[config.mk]
export PLATFORM = ihp-sg13g2
export DESIGN_NAME = calc_sequencer
export DESIGN_NICKNAME = d
export VERILOG_FILES = /design/src/rtl/calc_pkg.sv /design/src/rtl/calc_alu.sv /design/src/rtl/calc_sequencer.sv
export SDC_FILE = /design/constraint.sdc
export NUM_CORES = 1
export LEC_CHECK = 0
export BUFFER_PORTS_ARGS = -buffer_cell sg13g2_buf_2
export CELL_PAD_IN_SITES_DETAIL_PLACEMENT = 1
export CELL_PAD_IN_SITES_GLOBAL_PLACEMENT = 1
export CORE_ASPECT_RATIO = 2
export CORE_MARGIN = 22
export CORE_UTILIZATION = 41
export CTS_CLUSTER_SIZE = 8
export DETAILED_ROUTE_END_ITERATION = 10
export GPL_TIMING_DRIVEN = 0
export PLACE_DENSITY = 0.77
export SYNTH_ARGS = -nofsm -noshare
export SYNTH_HDL_FRONTEND = slang
export SYNTH_SLANG_ARGS = --single-unit
[constraint.sdc]
create_clock -name clk -period 1.5 [get_ports clk]
set_input_delay 0.3 -clock clk [delete_from_list [all_inputs] [get_ports clk]]
set_output_delay 0.3 -clock clk [all_outputs]
set_load 0.05 [all_outputs]
[src/rtl/calc_pkg.sv]
// Shared opcodes and FSM state encoding for the calculator sequencer.
// CALC_SEQ_MUL_EN turns opcode 111 from NOP into MUL.
package calc_pkg;

    localparam logic [2:0] OP_LDI  = 3'b000;
    localparam logic [2:0] OP_ADD  = 3'b001;
    localparam logic [2:0] OP_SUB  = 3'b010;
    localparam logic [2:0] OP_AND  = 3'b011;
    localparam logic [2:0] OP_OR   = 3'b100;
    localparam logic [2:0] OP_XOR  = 3'b101;
    localparam logic [2:0] OP_SLTU = 3'b110;
    localparam logic [2:0] OP_NOP  = 3'b111;
    localparam logic [2:0] OP_MUL  = 3'b111;

    typedef enum logic [1:0] {
        S_IDLE  = 2'd0,
        S_READ  = 2'd1,
        S_EXEC  = 2'd2,
        S_WRITE = 2'd3
    } state_e;

    // True when the opcode produces a write-back and result pulse.
    function automatic logic op_writes(input logic [2:0] op);
`ifdef CALC_SEQ_MUL_EN
        return (op == OP_MUL) || (op != OP_MUL);
`else
        return op != OP_NOP;
`endif
    endfunction

endpackage

[src/rtl/calc_alu.sv]
// Combinational ALU for the sequencer: result and carry/borrow per opcode.
// With CALC_SEQ_MUL_EN defined, opcode 111 multiplies; otherwise no multiplier exists.
module calc_alu
    import calc_pkg::*;
#(
    parameter int WIDTH = 8
) (
    input  logic [2:0]       op_i,
    input  logic [WIDTH-1:0] a_i,
    input  logic [WIDTH-1:0] b_i,
    input  logic [WIDTH-1:0] imm_i,
    output logic [WIDTH-1:0] result_o,
    output logic             carry_o
);

    logic [WIDTH:0] sum;
    logic [WIDTH:0] diff;

    assign sum  = {1'b0, a_i} + {1'b0, b_i};
    // MSB of the widened difference is the unsigned borrow (A < B).
    assign diff = {1'b0, a_i} - {1'b0, b_i};

`ifdef CALC_SEQ_MUL_EN
    logic [2*WIDTH-1:0] prod;
    assign prod = {{WIDTH{1'b0}}, a_i} * {{WIDTH{1'b0}}, b_i};
`endif

    always_comb begin
        result_o = '0;
        carry_o  = 1'b0;
        case (op_i)
            OP_LDI:  result_o = imm_i;
            OP_ADD: begin
                result_o = sum[WIDTH-1:0];
                carry_o  = sum[WIDTH];
            end
            OP_SUB: begin
                result_o = diff[WIDTH-1:0];
                carry_o  = diff[WIDTH];
            end
            OP_AND:  result_o = a_i & b_i;
            OP_OR:   result_o = a_i | b_i;
            OP_XOR:  result_o = a_i ^ b_i;
            OP_SLTU: result_o = {{(WIDTH-1){1'b0}}, diff[WIDTH]};
            default: begin
`ifdef CALC_SEQ_MUL_EN
                result_o = prod[WIDTH-1:0];
                carry_o  = |prod[2*WIDTH-1:WIDTH];
`endif
            end
        endcase
    end

endmodule

[src/rtl/calc_sequencer.sv]
// Four-state command sequencer: accept, read register file, execute, write back.
// Opcode 111 is MUL when CALC_SEQ_MUL_EN is defined, otherwise a NOP.
module calc_sequencer
    import calc_pkg::*;
#(
    parameter int WIDTH   = 8,
    parameter int REGBITS = 3
) (
    input  logic               clk,
    input  logic               rst_n,
    input  logic               cmd_valid,
    output logic               cmd_ready,
    input  logic [2:0]         cmd_op,
    input  logic [REGBITS-1:0] cmd_dst,
    input  logic [REGBITS-1:0] cmd_srca,
    input  logic [REGBITS-1:0] cmd_srcb,
    input  logic [WIDTH-1:0]   cmd_imm,
    output logic [REGBITS-1:0] ra1,
    output logic [REGBITS-1:0] ra2,
    input  logic [WIDTH-1:0]   rd1,
    input  logic [WIDTH-1:0]   rd2,
    output logic               regwrite,
    output logic [REGBITS-1:0] wa,
    output logic [WIDTH-1:0]   wd,
    output logic               res_valid,
    output logic [WIDTH-1:0]   res_data,
    output logic               flag_z,
    output logic               flag_c
);

    state_e               state_q, state_d;
    logic [2:0]           op_q;
    logic [REGBITS-1:0]   dst_q, ra1_q, ra2_q, wa_q;
    logic [WIDTH-1:0]     imm_q, opa_q, opb_q, res_q;
    logic                 flag_z_q, flag_c_q;
    logic [WIDTH-1:0]     alu_res;
    logic                 alu_carry;
    logic                 accept;
    logic                 exec_writes;

    calc_alu #(.WIDTH(WIDTH)) u_alu (
        .op_i     (op_q),
        .a_i      (opa_q),
        .b_i      (opb_q),
        .imm_i    (imm_q),
        .result_o (alu_res),
        .carry_o  (alu_carry)
    );

    assign accept      = cmd_valid && cmd_ready;
    assign exec_writes = op_writes(op_q);

    // regwrite decodes straight from state so an async reset kills it at once.
    always_comb begin
        state_d   = state_q;
        cmd_ready = 1'b0;
        regwrite  = 1'b0;
        res_valid = 1'b0;
        case (state_q)
            S_IDLE: begin
                cmd_ready = 1'b1;
                if (cmd_valid) state_d = S_READ;
            end
            S_READ:  state_d = S_EXEC;
            S_EXEC:  state_d = exec_writes ? S_WRITE : S_IDLE;
            S_WRITE: begin
                regwrite  = 1'b1;
                res_valid = 1'b1;
                state_d   = S_IDLE;
            end
            default: state_d = S_IDLE;
        endcase
    end

    always_ff @(posedge clk or negedge rst_n) begin
        if (!rst_n) begin
            state_q  <= S_IDLE;
            op_q     <= '0;
            dst_q    <= '0;
            ra1_q    <= '0;
            ra2_q    <= '0;
            imm_q    <= '0;
            opa_q    <= '0;
            opb_q    <= '0;
            res_q    <= '0;
            wa_q     <= '0;
            flag_z_q <= 1'b0;
            flag_c_q <= 1'b0;
        end else begin
            state_q <= state_d;
            if (accept) begin
                op_q  <= cmd_op;
                dst_q <= cmd_dst;
                ra1_q <= cmd_srca;
                ra2_q <= cmd_srcb;
                imm_q <= cmd_imm;
            end
            if (state_q == S_READ) begin
                opa_q <= rd1;
                opb_q <= rd2;
            end
            if (state_q == S_EXEC && exec_writes) begin
                res_q    <= alu_res;
                wa_q     <= dst_q;
                flag_z_q <= (alu_res == '0);
                flag_c_q <= alu_carry;
            end
        end
    end

    assign ra1      = ra1_q;
    assign ra2      = ra2_q;
    assign wa       = wa_q;
    assign wd       = res_q;
    assign res_data = res_q;
    assign flag_z   = flag_z_q;
    assign flag_c   = flag_c_q;

endmodule

Word level (Yosys, flattened, before mapping)
Index checks and enable logic that the tools add are counted.

storage, ports and cells
  ROM bits = 0
  RAM bits = 0
  bits of input ports = 39
  memories = 0
  bits in latches = 0
  register bits = 51
  output and inout port bits = 30
  word-level logic and storage cells = 40

operators by class
  reduce and logical (&&, ||, !) cells = 5
  order comparisons = 0
  shift operators = 0
  muxes and demuxes = 7
  divide/modulo/power cells = 0
  bitwise logic cells = 3
  equal/unequal tests = 11
  add/sub/neg operators = 2
  multiply operators = 0

operators with widths
  operator            number
  $pmux 8 s7          1
  $add 8x8->9         1
  $eq 3x3->1 const B  3
  $sub 8x8->9         1
  $and 8x8->8         1
  $logic_not 8->1     1
  $or 8x8->8          1
  $pmux 2 s4          1
  $xor 8x8->8         1
  $eq 3x2->1 const B  2
  $eq 2x2->1 const B  2
  $mux 2              2
  $eq 3x1->1 const B  1
  $logic_not 3->1     1
  $ne 3x3->1 const B  1
  $eq 2x1->1 const B  1
  $logic_and 1x1->1   2
  $logic_not 2->1     1
  $mux 1              2
  $ne 2x2->1 const B  1
  $pmux 1 s2          1

Longest topological paths before layout
Gate-level depths: netlist of the first run.

  word-level depth = 3
  gate-level depth with buffers = 9
  mapped depth without buffers = 8

By module
Synthesis of the first run repeated with hierarchy kept, for this count alone.

second synthesis, totals
  cells, all modules = 316
  area, all modules = 5,537.4 um^2

by module, submodules not included
  module          cells an instance  area each (um^2)  times used  seq. area each (um^2)
  calc_sequencer  126                3,705.0           1           2,498.4
  calc_alu        190                1,832.4           1           0.0

Least setup slack after synthesis of the first run
No wires, ideal clock.

  path type = register to register
  start = register opb_q[0]
  end = register flag_z_q, in the netlist flag_z
  period minus slack after synthesis = 1,573 ps
  library setup time = 118 ps
  setup slack = -73 ps
  data arrival time = 1,455 ps
  stages on the path, launching flop included = 10
  data required time = 1,382 ps
  buffers on the path = 1
  path through = dfrbpq_1 buf_16 nand3_1 a221oi_1 o21ai_1 a21oi_2 mux2_1 a221oi_1 and4_1 a21o_1

between the ends
  cells in the longest elaborated chain, start to end = 3
  elaborated cells between the ends (all ways) = 7
  those cells by class = add/sub: 2; mux: 1; bitwise: 3; reduce/logical: 1

ends and longest elaborated chain
  element                                    RTL line               text
  from (decl)                                calc_sequencer.sv:34   logic [WIDTH-1:0] imm_q, opa_q, opb_q, res_q;
  from (signal assigned)                     calc_sequencer.sv:100  opb_q <= rd2;
  $sub 8x8->9, or another cell as far along  calc_alu.sv:21         assign diff = {1'b0, a_i} - {1'b0, b_i};
  $pmux 8 s7 *                               calc_alu.sv:31         case (op_i)
  $logic_not 8->1 *                          calc_sequencer.sv:105  flag_z_q <= (alu_res == '0);
  to (signal assigned)                       calc_sequencer.sv:105
  to (decl)                                  calc_sequencer.sv:35   logic flag_z_q, flag_c_q;

Every way passes the cells marked *; elsewhere a longest branch is shown, timed or not.
A chain may end at the register's enable or synchronous reset.

Worst setup path after layout of the first run
  start = register opa_q[0]
  end = register flag_z_q, in the netlist flag_z

between the ends
  cells in the longest elaborated chain, start to end = 3
  elaborated cells between the ends (all ways) = 7
  those cells by class = add/sub: 2; mux: 1; bitwise: 3; reduce/logical: 1

ends and longest elaborated chain
  element                                    RTL line               text
  from (decl)                                calc_sequencer.sv:34
  from (signal assigned)                     calc_sequencer.sv:99   opa_q <= rd1;
  $sub 8x8->9, or another cell as far along  calc_alu.sv:21
  $pmux 8 s7 *                               calc_alu.sv:31
  $logic_not 8->1 *                          calc_sequencer.sv:105

Marked as above.

==> key figures, run 1 <==
Outcome
  – Outcome: finished with violations
  – Violated checks: setup timing

Clock network
  – H-Tree Depth: 3
  – CTS buffer count: 9
  – CTS tree: done
  – Root buffer cell: buf_8
  – Clk sinks: 51
  – Clk buf depth: 2
  – Post-cts hold buffer count: 0
  – Clock transition at path regs: 0.03 ns
  – Clk Latency, worst-skew pair: around 0.18 ns

Routing
  – Drt pass-1 iters: 4
  – Via/cell ratio: 6.438
  – Drc violations: 0
  – Remaining antenna violation count: 0
  – Drt initial violations: 230
  – Drt total wl: 15330 µm
  – WL/cell: 31.66 µm
  – Vias: 3116

Critical path
  – CP Class: reg2reg
  – Crit-path cells: buf_8 -> buf_1 -> nand2b_2 -> a21o_1 -> xnor2_1 -> a221oi_1 -> nand4_1 -> nor4_2 -> and4_1 -> a21o_1
  – Setup crit end: flag_z
  – Reg2reg end: flag_z
  – Crit path launch: opa_q[0]
  – Required time of the critical path: 1.56 ns
  – Crit-path max cell delay: 0.22 ns
  – Startpoint types: flip-flop
  – Critical Path AT: about 1.7 ns
  – CP Max Fanout: 5
  – Element type at the critical path end: flip-flop
  – Worst R2R Setup Slack: -0.18 ns
  – Worst path depth: 10
  – Most used cell, CP: a21o_1
  – Slowest CP cell: a221oi_1
  – Worst Path Buf+Inv: 2
  – R2R depth: 10
  – FF-to-FF Start: opa_q[0]
  – Cell family with most CP delay: simple AND/OR/NAND/NOR gates

STA
  – Final Skew: 0.004047 ns
  – Post-layout minimum cycle time: 1.677 ns
  – Final worst-path cycle share: 111.8%
  – RSZ-0062 raised after global routing: true
  – Achievable clock frequency: 596.4 MHz
  – PnR worst setup slack: -0.1766 ns
  – Final setup vio count: 4
  – Worst slew pin tran: about 0.33 ns
  – Slew Limit Fails: 0
  – Max-Slew Margin vs Limit: between 80% and 90%
  – Max-fanout violation count: 0
  – Hold WS: around 0.29 ns
  – Count of final hold-check violations: 0

Floorplanning
  – Tap Cells: 0
  – Die height: 214.0 µm
  – Die footprint: between 20000 and 30000 µm²
  – Core region area: roughly 14000 µm²
  – Std-Cell Rows: 44
  – # IOs: 69
  – Starting density of the core: 42.15%
  – Die Width: about 130 µm

Synthesis
  – Top_reg_cell synth: dfrbpq_1
  – Post-synth top area share: between 40% and 50%
  – Top post-synthesis cells by area: dfrbpq_1 42%, mux2_1 14%, nand2_1 5.3%
  – Cell Area, Synth: 5922 µm²
  – Synthesized flop and latch total: 51
  – Synth cell count leaders: 51 x dfrbpq_1, 47 x mux2_1, 43 x nand2_1, 29 x o21ai_1
  – Cell with the most instances after synthesis: dfrbpq_1
  – Avg Inst Size Synth: 16.82 µm²
  – Synthesized Nets: 391
  – Largest area contributor in the synthesized netlist: dfrbpq_1
  – Syn Inst Count: 352
  – YS warnings: 1
  – Sequential fraction of the synthesis area: 42.19%
  – Post-synth cell types: 32

Min path
  – Class of the worst hold path: in2reg

Layout
  – Final Util: 50.98%
  – Final instance area: ~7200 µm²
  – Filler cells: 993
  – Synthesis-to-layout area growth: 20.96%
  – Diode count: 0
  – Share of cells above drive strength 1: 24.59%
  – Final Net Count: 520

Placed design
  – DP Wirelength: 12180 µm
  – Placed Area: roughly 6700 µm²
  – IO buf count: 68
  – Gpl congestion: 0.5272
  – Post-placement setup slack: -0.5516 ns

Power
  – PwrDens: 1230 nW/µm²
  – Peak VDD IR: 8666 µV
  – Total leakage power: 424.5 nW
  – Total power: 8.809 mW

Global route
  – Initial antenna violation count: 0
  – Total congestion overflow: 0
  – Global-route usage over all layers: 7.894%
  – Vias in the first global route: 3165
  – Largest net degree at the start of global routing: 9
  – First-pass GRT wire length: around 23000 µm

Flow run
  – Number of max-cap violations: 0
==> cell families after synthesis <==
kind of cell | Yosys count | synth area share, %
AOI/OAI and AO/OA | 79 | 14.24
and+or+nand+nor | 123 | 17.86
DFF | 51 | 42.19
buffers and inverters | 41 | 8.518
muxes | 48 | 14.74
xor gates and xnor gates | 10 | 2.451
==> flip-flops by register name (all words and copies together) (netlist names), 2 cells and up <==
name and cells:
wa 3, ra2 3, ra1 3, opb_q 8
state_q 2, op_q 3, opa_q 8, dst_q 3
imm_q 8, res_data 8
==> worst register-to-register path, stage by stage, from the launching register on <==
cell and delay [ns]:
dfrbpq_2 0.19, buf_8 0.08, buf_1 0.07, nand2b_2 0.14, a21o_1 0.14, xnor2_1 0.10, a221oi_1 0.22, nand4_1 0.18
nor4_2 0.14, and4_1 0.19, a21o_1 0.10
==> metal layers <==
metal | vias up | GRT usage (%) | wire [µm]
Metal4 | 4 | 0.5108 | 971
Metal5 | - | 0 | 44
Metal3 | 124 | 9.817 | 5514
Metal2 | 1448 | 22.80 | 8795
Metal1 | 1540 | - | -
==> per-stage QoR <==
step | cells | setup TNS, ns
final | 484 | -0.4264
after detailed placement | 446 | -2.673
after global routing | 484 | -1.057
after global placement | 420 | -0.5775
after CTS | 475 | -0.2528
after floorplan | 352 | 0
==> layout make-up <==
class,instances,area (µm²),share of cell area [%]
multi-input cells,260,2988,41.72
flip-flops and latches,51,2509,35.03
repair buffers,123,1103,15.40
plain buffers,25,261.3,3.647
clock buffers,9,212.3,2.964
inverters,11,61.69,0.8612
clock inverters,5,27.22,0.3799
==> layout by cell type (no fill, tap or decap), drive strengths merged, types with 10 or more instances in the layout <==
master	count
a221oi	12
and2	12
mux2	48
nand2b	14
inv	16
buf	157
o21ai	29
a21oi	20
nor2	16
a21o	10
nand2	43
nand3	12
dfrbpq	51
==> how the worst min path moves through the flow <==
stage                      from           to  slack, ns  cells after the start
floorplan              imm_q[6]     imm_q[6]       0.30                      1
global route             rd2[3]     opb_q[3]       0.26                      3
finish                   rd1[3]     opa_q[3]       0.29                      3
CTS                      rd1[3]     opa_q[3]       0.27                      3
detailed placement  res_data[5]  res_data[5]       0.28                      2
global placement    res_data[6]  res_data[6]       0.28                      2
==> power by group <==
group	switching [mW]	total, mW	internal, mW
Sequential	0.372	3.17	2.79
Clock	0.337	0.788	0.451
Combinational	2.75	4.85	2.10
Total	3.46	8.81	5.35
==> what timing repair did <==
action                                  in CTS  in global routing
pin swaps                                   13                 13
endpoints found under the setup margin      11                  9
setup buffers                               21                 13
gates resized for setup                     37                  4
No activity file was read; power rests on OpenSTA's default activity.
==> run 2: changes to the inputs <==
--- a/config.mk
+++ b/config.mk
@@ -5,16 +5,17 @@
 export SDC_FILE = /design/constraint.sdc
 export NUM_CORES = 1
 export LEC_CHECK = 0
+export ABC_AREA = 1
 export BUFFER_PORTS_ARGS = -buffer_cell sg13g2_buf_2
 export CELL_PAD_IN_SITES_DETAIL_PLACEMENT = 1
 export CELL_PAD_IN_SITES_GLOBAL_PLACEMENT = 1
 export CORE_ASPECT_RATIO = 2
 export CORE_MARGIN = 22
-export CORE_UTILIZATION = 41
+export CORE_UTILIZATION = 38
 export CTS_CLUSTER_SIZE = 8
 export DETAILED_ROUTE_END_ITERATION = 10
 export GPL_TIMING_DRIVEN = 0
-export PLACE_DENSITY = 0.77
+export PLACE_DENSITY = 0.75
 export SYNTH_ARGS = -nofsm -noshare
 export SYNTH_HDL_FRONTEND = slang
 export SYNTH_SLANG_ARGS = --single-unit
==> key figures, run 2 <==
Synthesis
  – Post-synth top area share: 49.41% (+7.2 points)
  – Cell Area, Synth: 5057 µm² (-15%)
  – Cell with the most instances after synthesis: nor2_1
  – Sequential fraction of the synthesis area: 49.41% (+7.2 points)
  – Top post-synthesis cells by area: dfrbpq_1 49%, nor2_1 7.6%, mux2_1 6.8%
  – Top_reg_cell synth: dfrbpq_1
  – Synth cell count leaders: 53 x nor2_1, 51 x dfrbpq_1, 45 x inv_1, 41 x nand2_1, 32 x a21oi_1
  – Synthesized Nets: 380 (-2.8%)
  – Post-synth cell types: 22 (-31%)
  – Synthesized flop and latch total: 51 (unchanged)
  – Syn Inst Count: 341 (-3.1%)
  – Largest area contributor in the synthesized netlist: dfrbpq_1
  – YS warnings: 1 (unchanged)
  – Avg Inst Size Synth: 14.83 µm² (-12%)

Routing
  – Remaining antenna violation count: 0 (unchanged)
  – Metal2 wire length: 7570 µm (-14%)
  – WL/cell: 27.95 µm (-12%)
  – Metal3 WL post-DR: 4903 µm (-11%)
  – Via/cell ratio: 5.776 (-10%)
  – Drc violations: 0 (unchanged)
  – Top sig layer: Metal4
  – Drt initial violations: 119 (-48%)
  – Drt pass-1 iters: 4 (unchanged)
  – Vias: 2634 (-15%)
  – Metal4 Wirelength: 272 µm (-72%)
  – Drt total wl: 12750 µm (-17%)

Layout
  – Commonest non-fill, non-tap cell in the layout: buf_2
  – Final Net Count: 492 (-5.4%)
  – Sequential cell area: 2515 µm² (+0.22%)
  – Filler cells: 963 (-3.0%)
  – Synthesis-to-layout area growth: 23.79%
  – Share of cells above drive strength 1: 28.95% (+4.4 points)
  – Multi-input logic area: 2259 µm² (-24%)
  – Diode count: 0 (unchanged)
  – Final Util: 48.61% (-2.4 points)
  – Most frequent cells in the layout: 70 x buf_2, 49 x nor2_1, 48 x buf_1

Power
  – Register share of total power: 41.7% (+5.8 points)
  – Sw Pwr: 2.928 mW (-15%)
  – Peak VDD IR: 8296 µV (-4.3%)
  – Total leakage power: 396.1 nW (-6.7%)
  – Sw frac: 39.64% (+0.36 points)
  – PwrDens: 1180 nW/µm² (-4.0%)
  – Total power: 7.388 mW (-16%)
  – Clk pwr share: 10.8% (+1.9 points)
  – Pint: 4.460 mW (-17%)
  – Combinational power share: 47.5% (-7.6 points)

Clock network
  – CTS buffer count: 9 (unchanged)
  – Clk Latency, worst-skew pair: 0.18 ns (about the same)
  – CTS tree: done
  – Root buffer cell: buf_8
  – Clock transition at path regs: 0.03 ns (about the same)
  – H-Tree Depth: 3 (unchanged)
  – Clk sinks: 51 (unchanged)
  – Clk buf depth: 2 (unchanged)

Critical path
  – Crit-path max cell delay: 0.21 ns (about the same)
  – Reg2reg end: flag_z
  – Setup crit end: flag_z
  – FF-to-FF Start: opb_q[1]
  – Worst R2R Setup Slack: -0.02 ns (+0.16 ns)
  – Worst path depth: 18 (+8)
  – Startpoint types: flip-flop
  – Crit path launch: opb_q[1]
  – Crit-path cells: xnor2_1 -> buf_1 -> nand2_2 -> nand2_2 -> nand2_2 -> nand2_2 -> nand2_2 -> nand2_2 -> nand2_2 -> nand2_2 -> nand2_2 -> nand3_1 -> nand3_1 -> nand3_1 -> nand2_2 -> nor2_2 -> nand2_2 -> nand2_2
  – Element type at the critical path end: flip-flop
  – CP Max Fanout: 4 (-1)
  – CP Class: reg2reg
  – Required time of the critical path: 1.56 ns (about the same)
  – Most used cell, CP: nand2_2
  – Slowest CP cell: dfrbpq_2
  – R2R depth: 18 (+8)
  – Cell family with most CP delay: simple AND/OR/NAND/NOR gates
  – Critical Path AT: 1.58 ns (-0.16 ns)
  – Worst Path Buf+Inv: 1 (-1)

STA
  – Max-fanout violation count: 0 (unchanged)
  – Worst slew pin tran: 0.3348 ns (+0.006324 ns)
  – Final Skew: 0.001895 ns (-0.002152 ns)
  – Max-Slew Margin vs Limit: 86.65% (-0.25 points)
  – Count of final hold-check violations: 0 (unchanged)
  – Achievable clock frequency: 658.6 MHz (+10%)
  – Slew Limit Fails: 0 (unchanged)
  – Post-layout minimum cycle time: 1.518 ns (-0.1583 ns)
  – Final worst-path cycle share: 101.2% (-11 points)
  – RSZ-0062 raised after global routing: true
  – Final setup vio count: 1 (-3)
  – PnR worst setup slack: -0.01834 ns (+0.1583 ns)

Floorplanning
  – Core region area: 12880 µm² (-8.3%)
  – # IOs: 69 (unchanged)
  – Die height: 207.1 µm (-3.2%)
  – Starting density of the core: 39.26% (-2.9 points)
  – Die footprint: 26010 µm² (-5.8%)
  – Tap Cells: 0 (unchanged)
  – Std-Cell Rows: 42 (-4.5%)
  – Die Width: 125.6 µm (-2.6%)

Global route
  – First-pass GRT wire length: 18940 µm (-18%)
  – Global-route usage over all layers: 6.922% (-0.97 points)
  – Initial antenna violation count: 0 (unchanged)
  – Vias in the first global route: 2673 (-16%)
  – Largest net degree at the start of global routing: 9 (unchanged)
  – Total congestion overflow: 0 (unchanged)

Outcome
  – Violated checks: setup timing
  – Outcome: finished with violations

Placed design
  – IO buf count: 68 (unchanged)
  – Gpl congestion: 0.5520 (+4.7%)
  – DP Wirelength: 10310 µm (-15%)

Min path
  – Class of the worst hold path: reg2reg

Flow run
  – Number of max-cap violations: 0 (unchanged)
[run 2: cells by family (layout without fill, tap and decap cells)]
logic type	after synthesis	count (layout)	synth area share (%)
compound gates	54	54	10.47
xor+xnor	4	4	1.148
buf+inv	62	177	7.284
flops	51	51	49.41
mux	19	19	6.818
simple gates	151	151	24.87
[run 2: layout make-up]
cell class | instances | area share, %
buffer | 17 | 1.971
inverter | 45 | 4.203
clock buffer | 9 | 3.391
multi-input combinational | 228 | 36.09
sequential | 51 | 40.17
timing repair buffer | 101 | 13.74
clock inverter | 5 | 0.4348
[run 2: how the worst min path moves through the flow]
stage                     from        to  slack (ns)  cells after the start
finish                imm_q[7]  imm_q[7]        0.29                      2
global route        cmd_imm[7]  imm_q[7]        0.28                      3
CTS                  cmd_op[1]   op_q[1]        0.29                      3
detailed placement       wa[1]     wa[1]        0.29                      2
global placement         wa[2]     wa[2]        0.28                      2
floorplan             imm_q[5]  imm_q[5]        0.27                      2
[run 2: repair_timing]
action,CTS,global route
gates resized for setup,20,12
hold buffers,0,0
endpoints found under the setup margin,4,6
setup buffers,4,12
pin swaps,4,9
cloned,0,0
[run 2: per-stage QoR]
stage	setup TNS, ns	hold WS, ns	setup slack, ns	instances	area (µm²)
finish	-0.01834	0.2931	-0.01834	456	6260
global route	-0.4364	0.2808	-0.1532	456	6260
CTS	0	0.2866	0.0001482	444	6136
detailed placement	-0.3060	0.2867	-0.1882	426	5797
global placement	-0.2158	0.2786	-0.1630	409	5674
floorplan	0	0.2692	0.1523	341	5057
[run 2: routing by layer]
| metal | global-route usage [%] | vias to the layer above |
|---|---|---|
| Metal1 | - | 1372 |
| Metal2 | 19.79 | 1220 |
| Metal3 | 9.167 | 42 |
| Metal4 | 0.1103 | 0 |
| Metal5 | 0 | - |
[run 2: power groups by stage]
stage | combinational [mW] | clock [mW] | sequential [mW]
2_1_floorplan | 1.95 | 0 | 3.38
3_3_place_gp | 3.09 | 0 | 3.04
3_5_place_dp | 3.26 | 0 | 3.06
4_1_cts | 3.34 | 0.816 | 3.08
5_1_grt | 3.83 | 0.871 | 3.13
6_report | 3.51 | 0.800 | 3.08
[run 2: worst min-delay path: cells and delay by family (launching register included)]
family	cells	cell delay (ns)
compound gates	1	0.05
buf+inv	1	0.04
flops	1	0.16
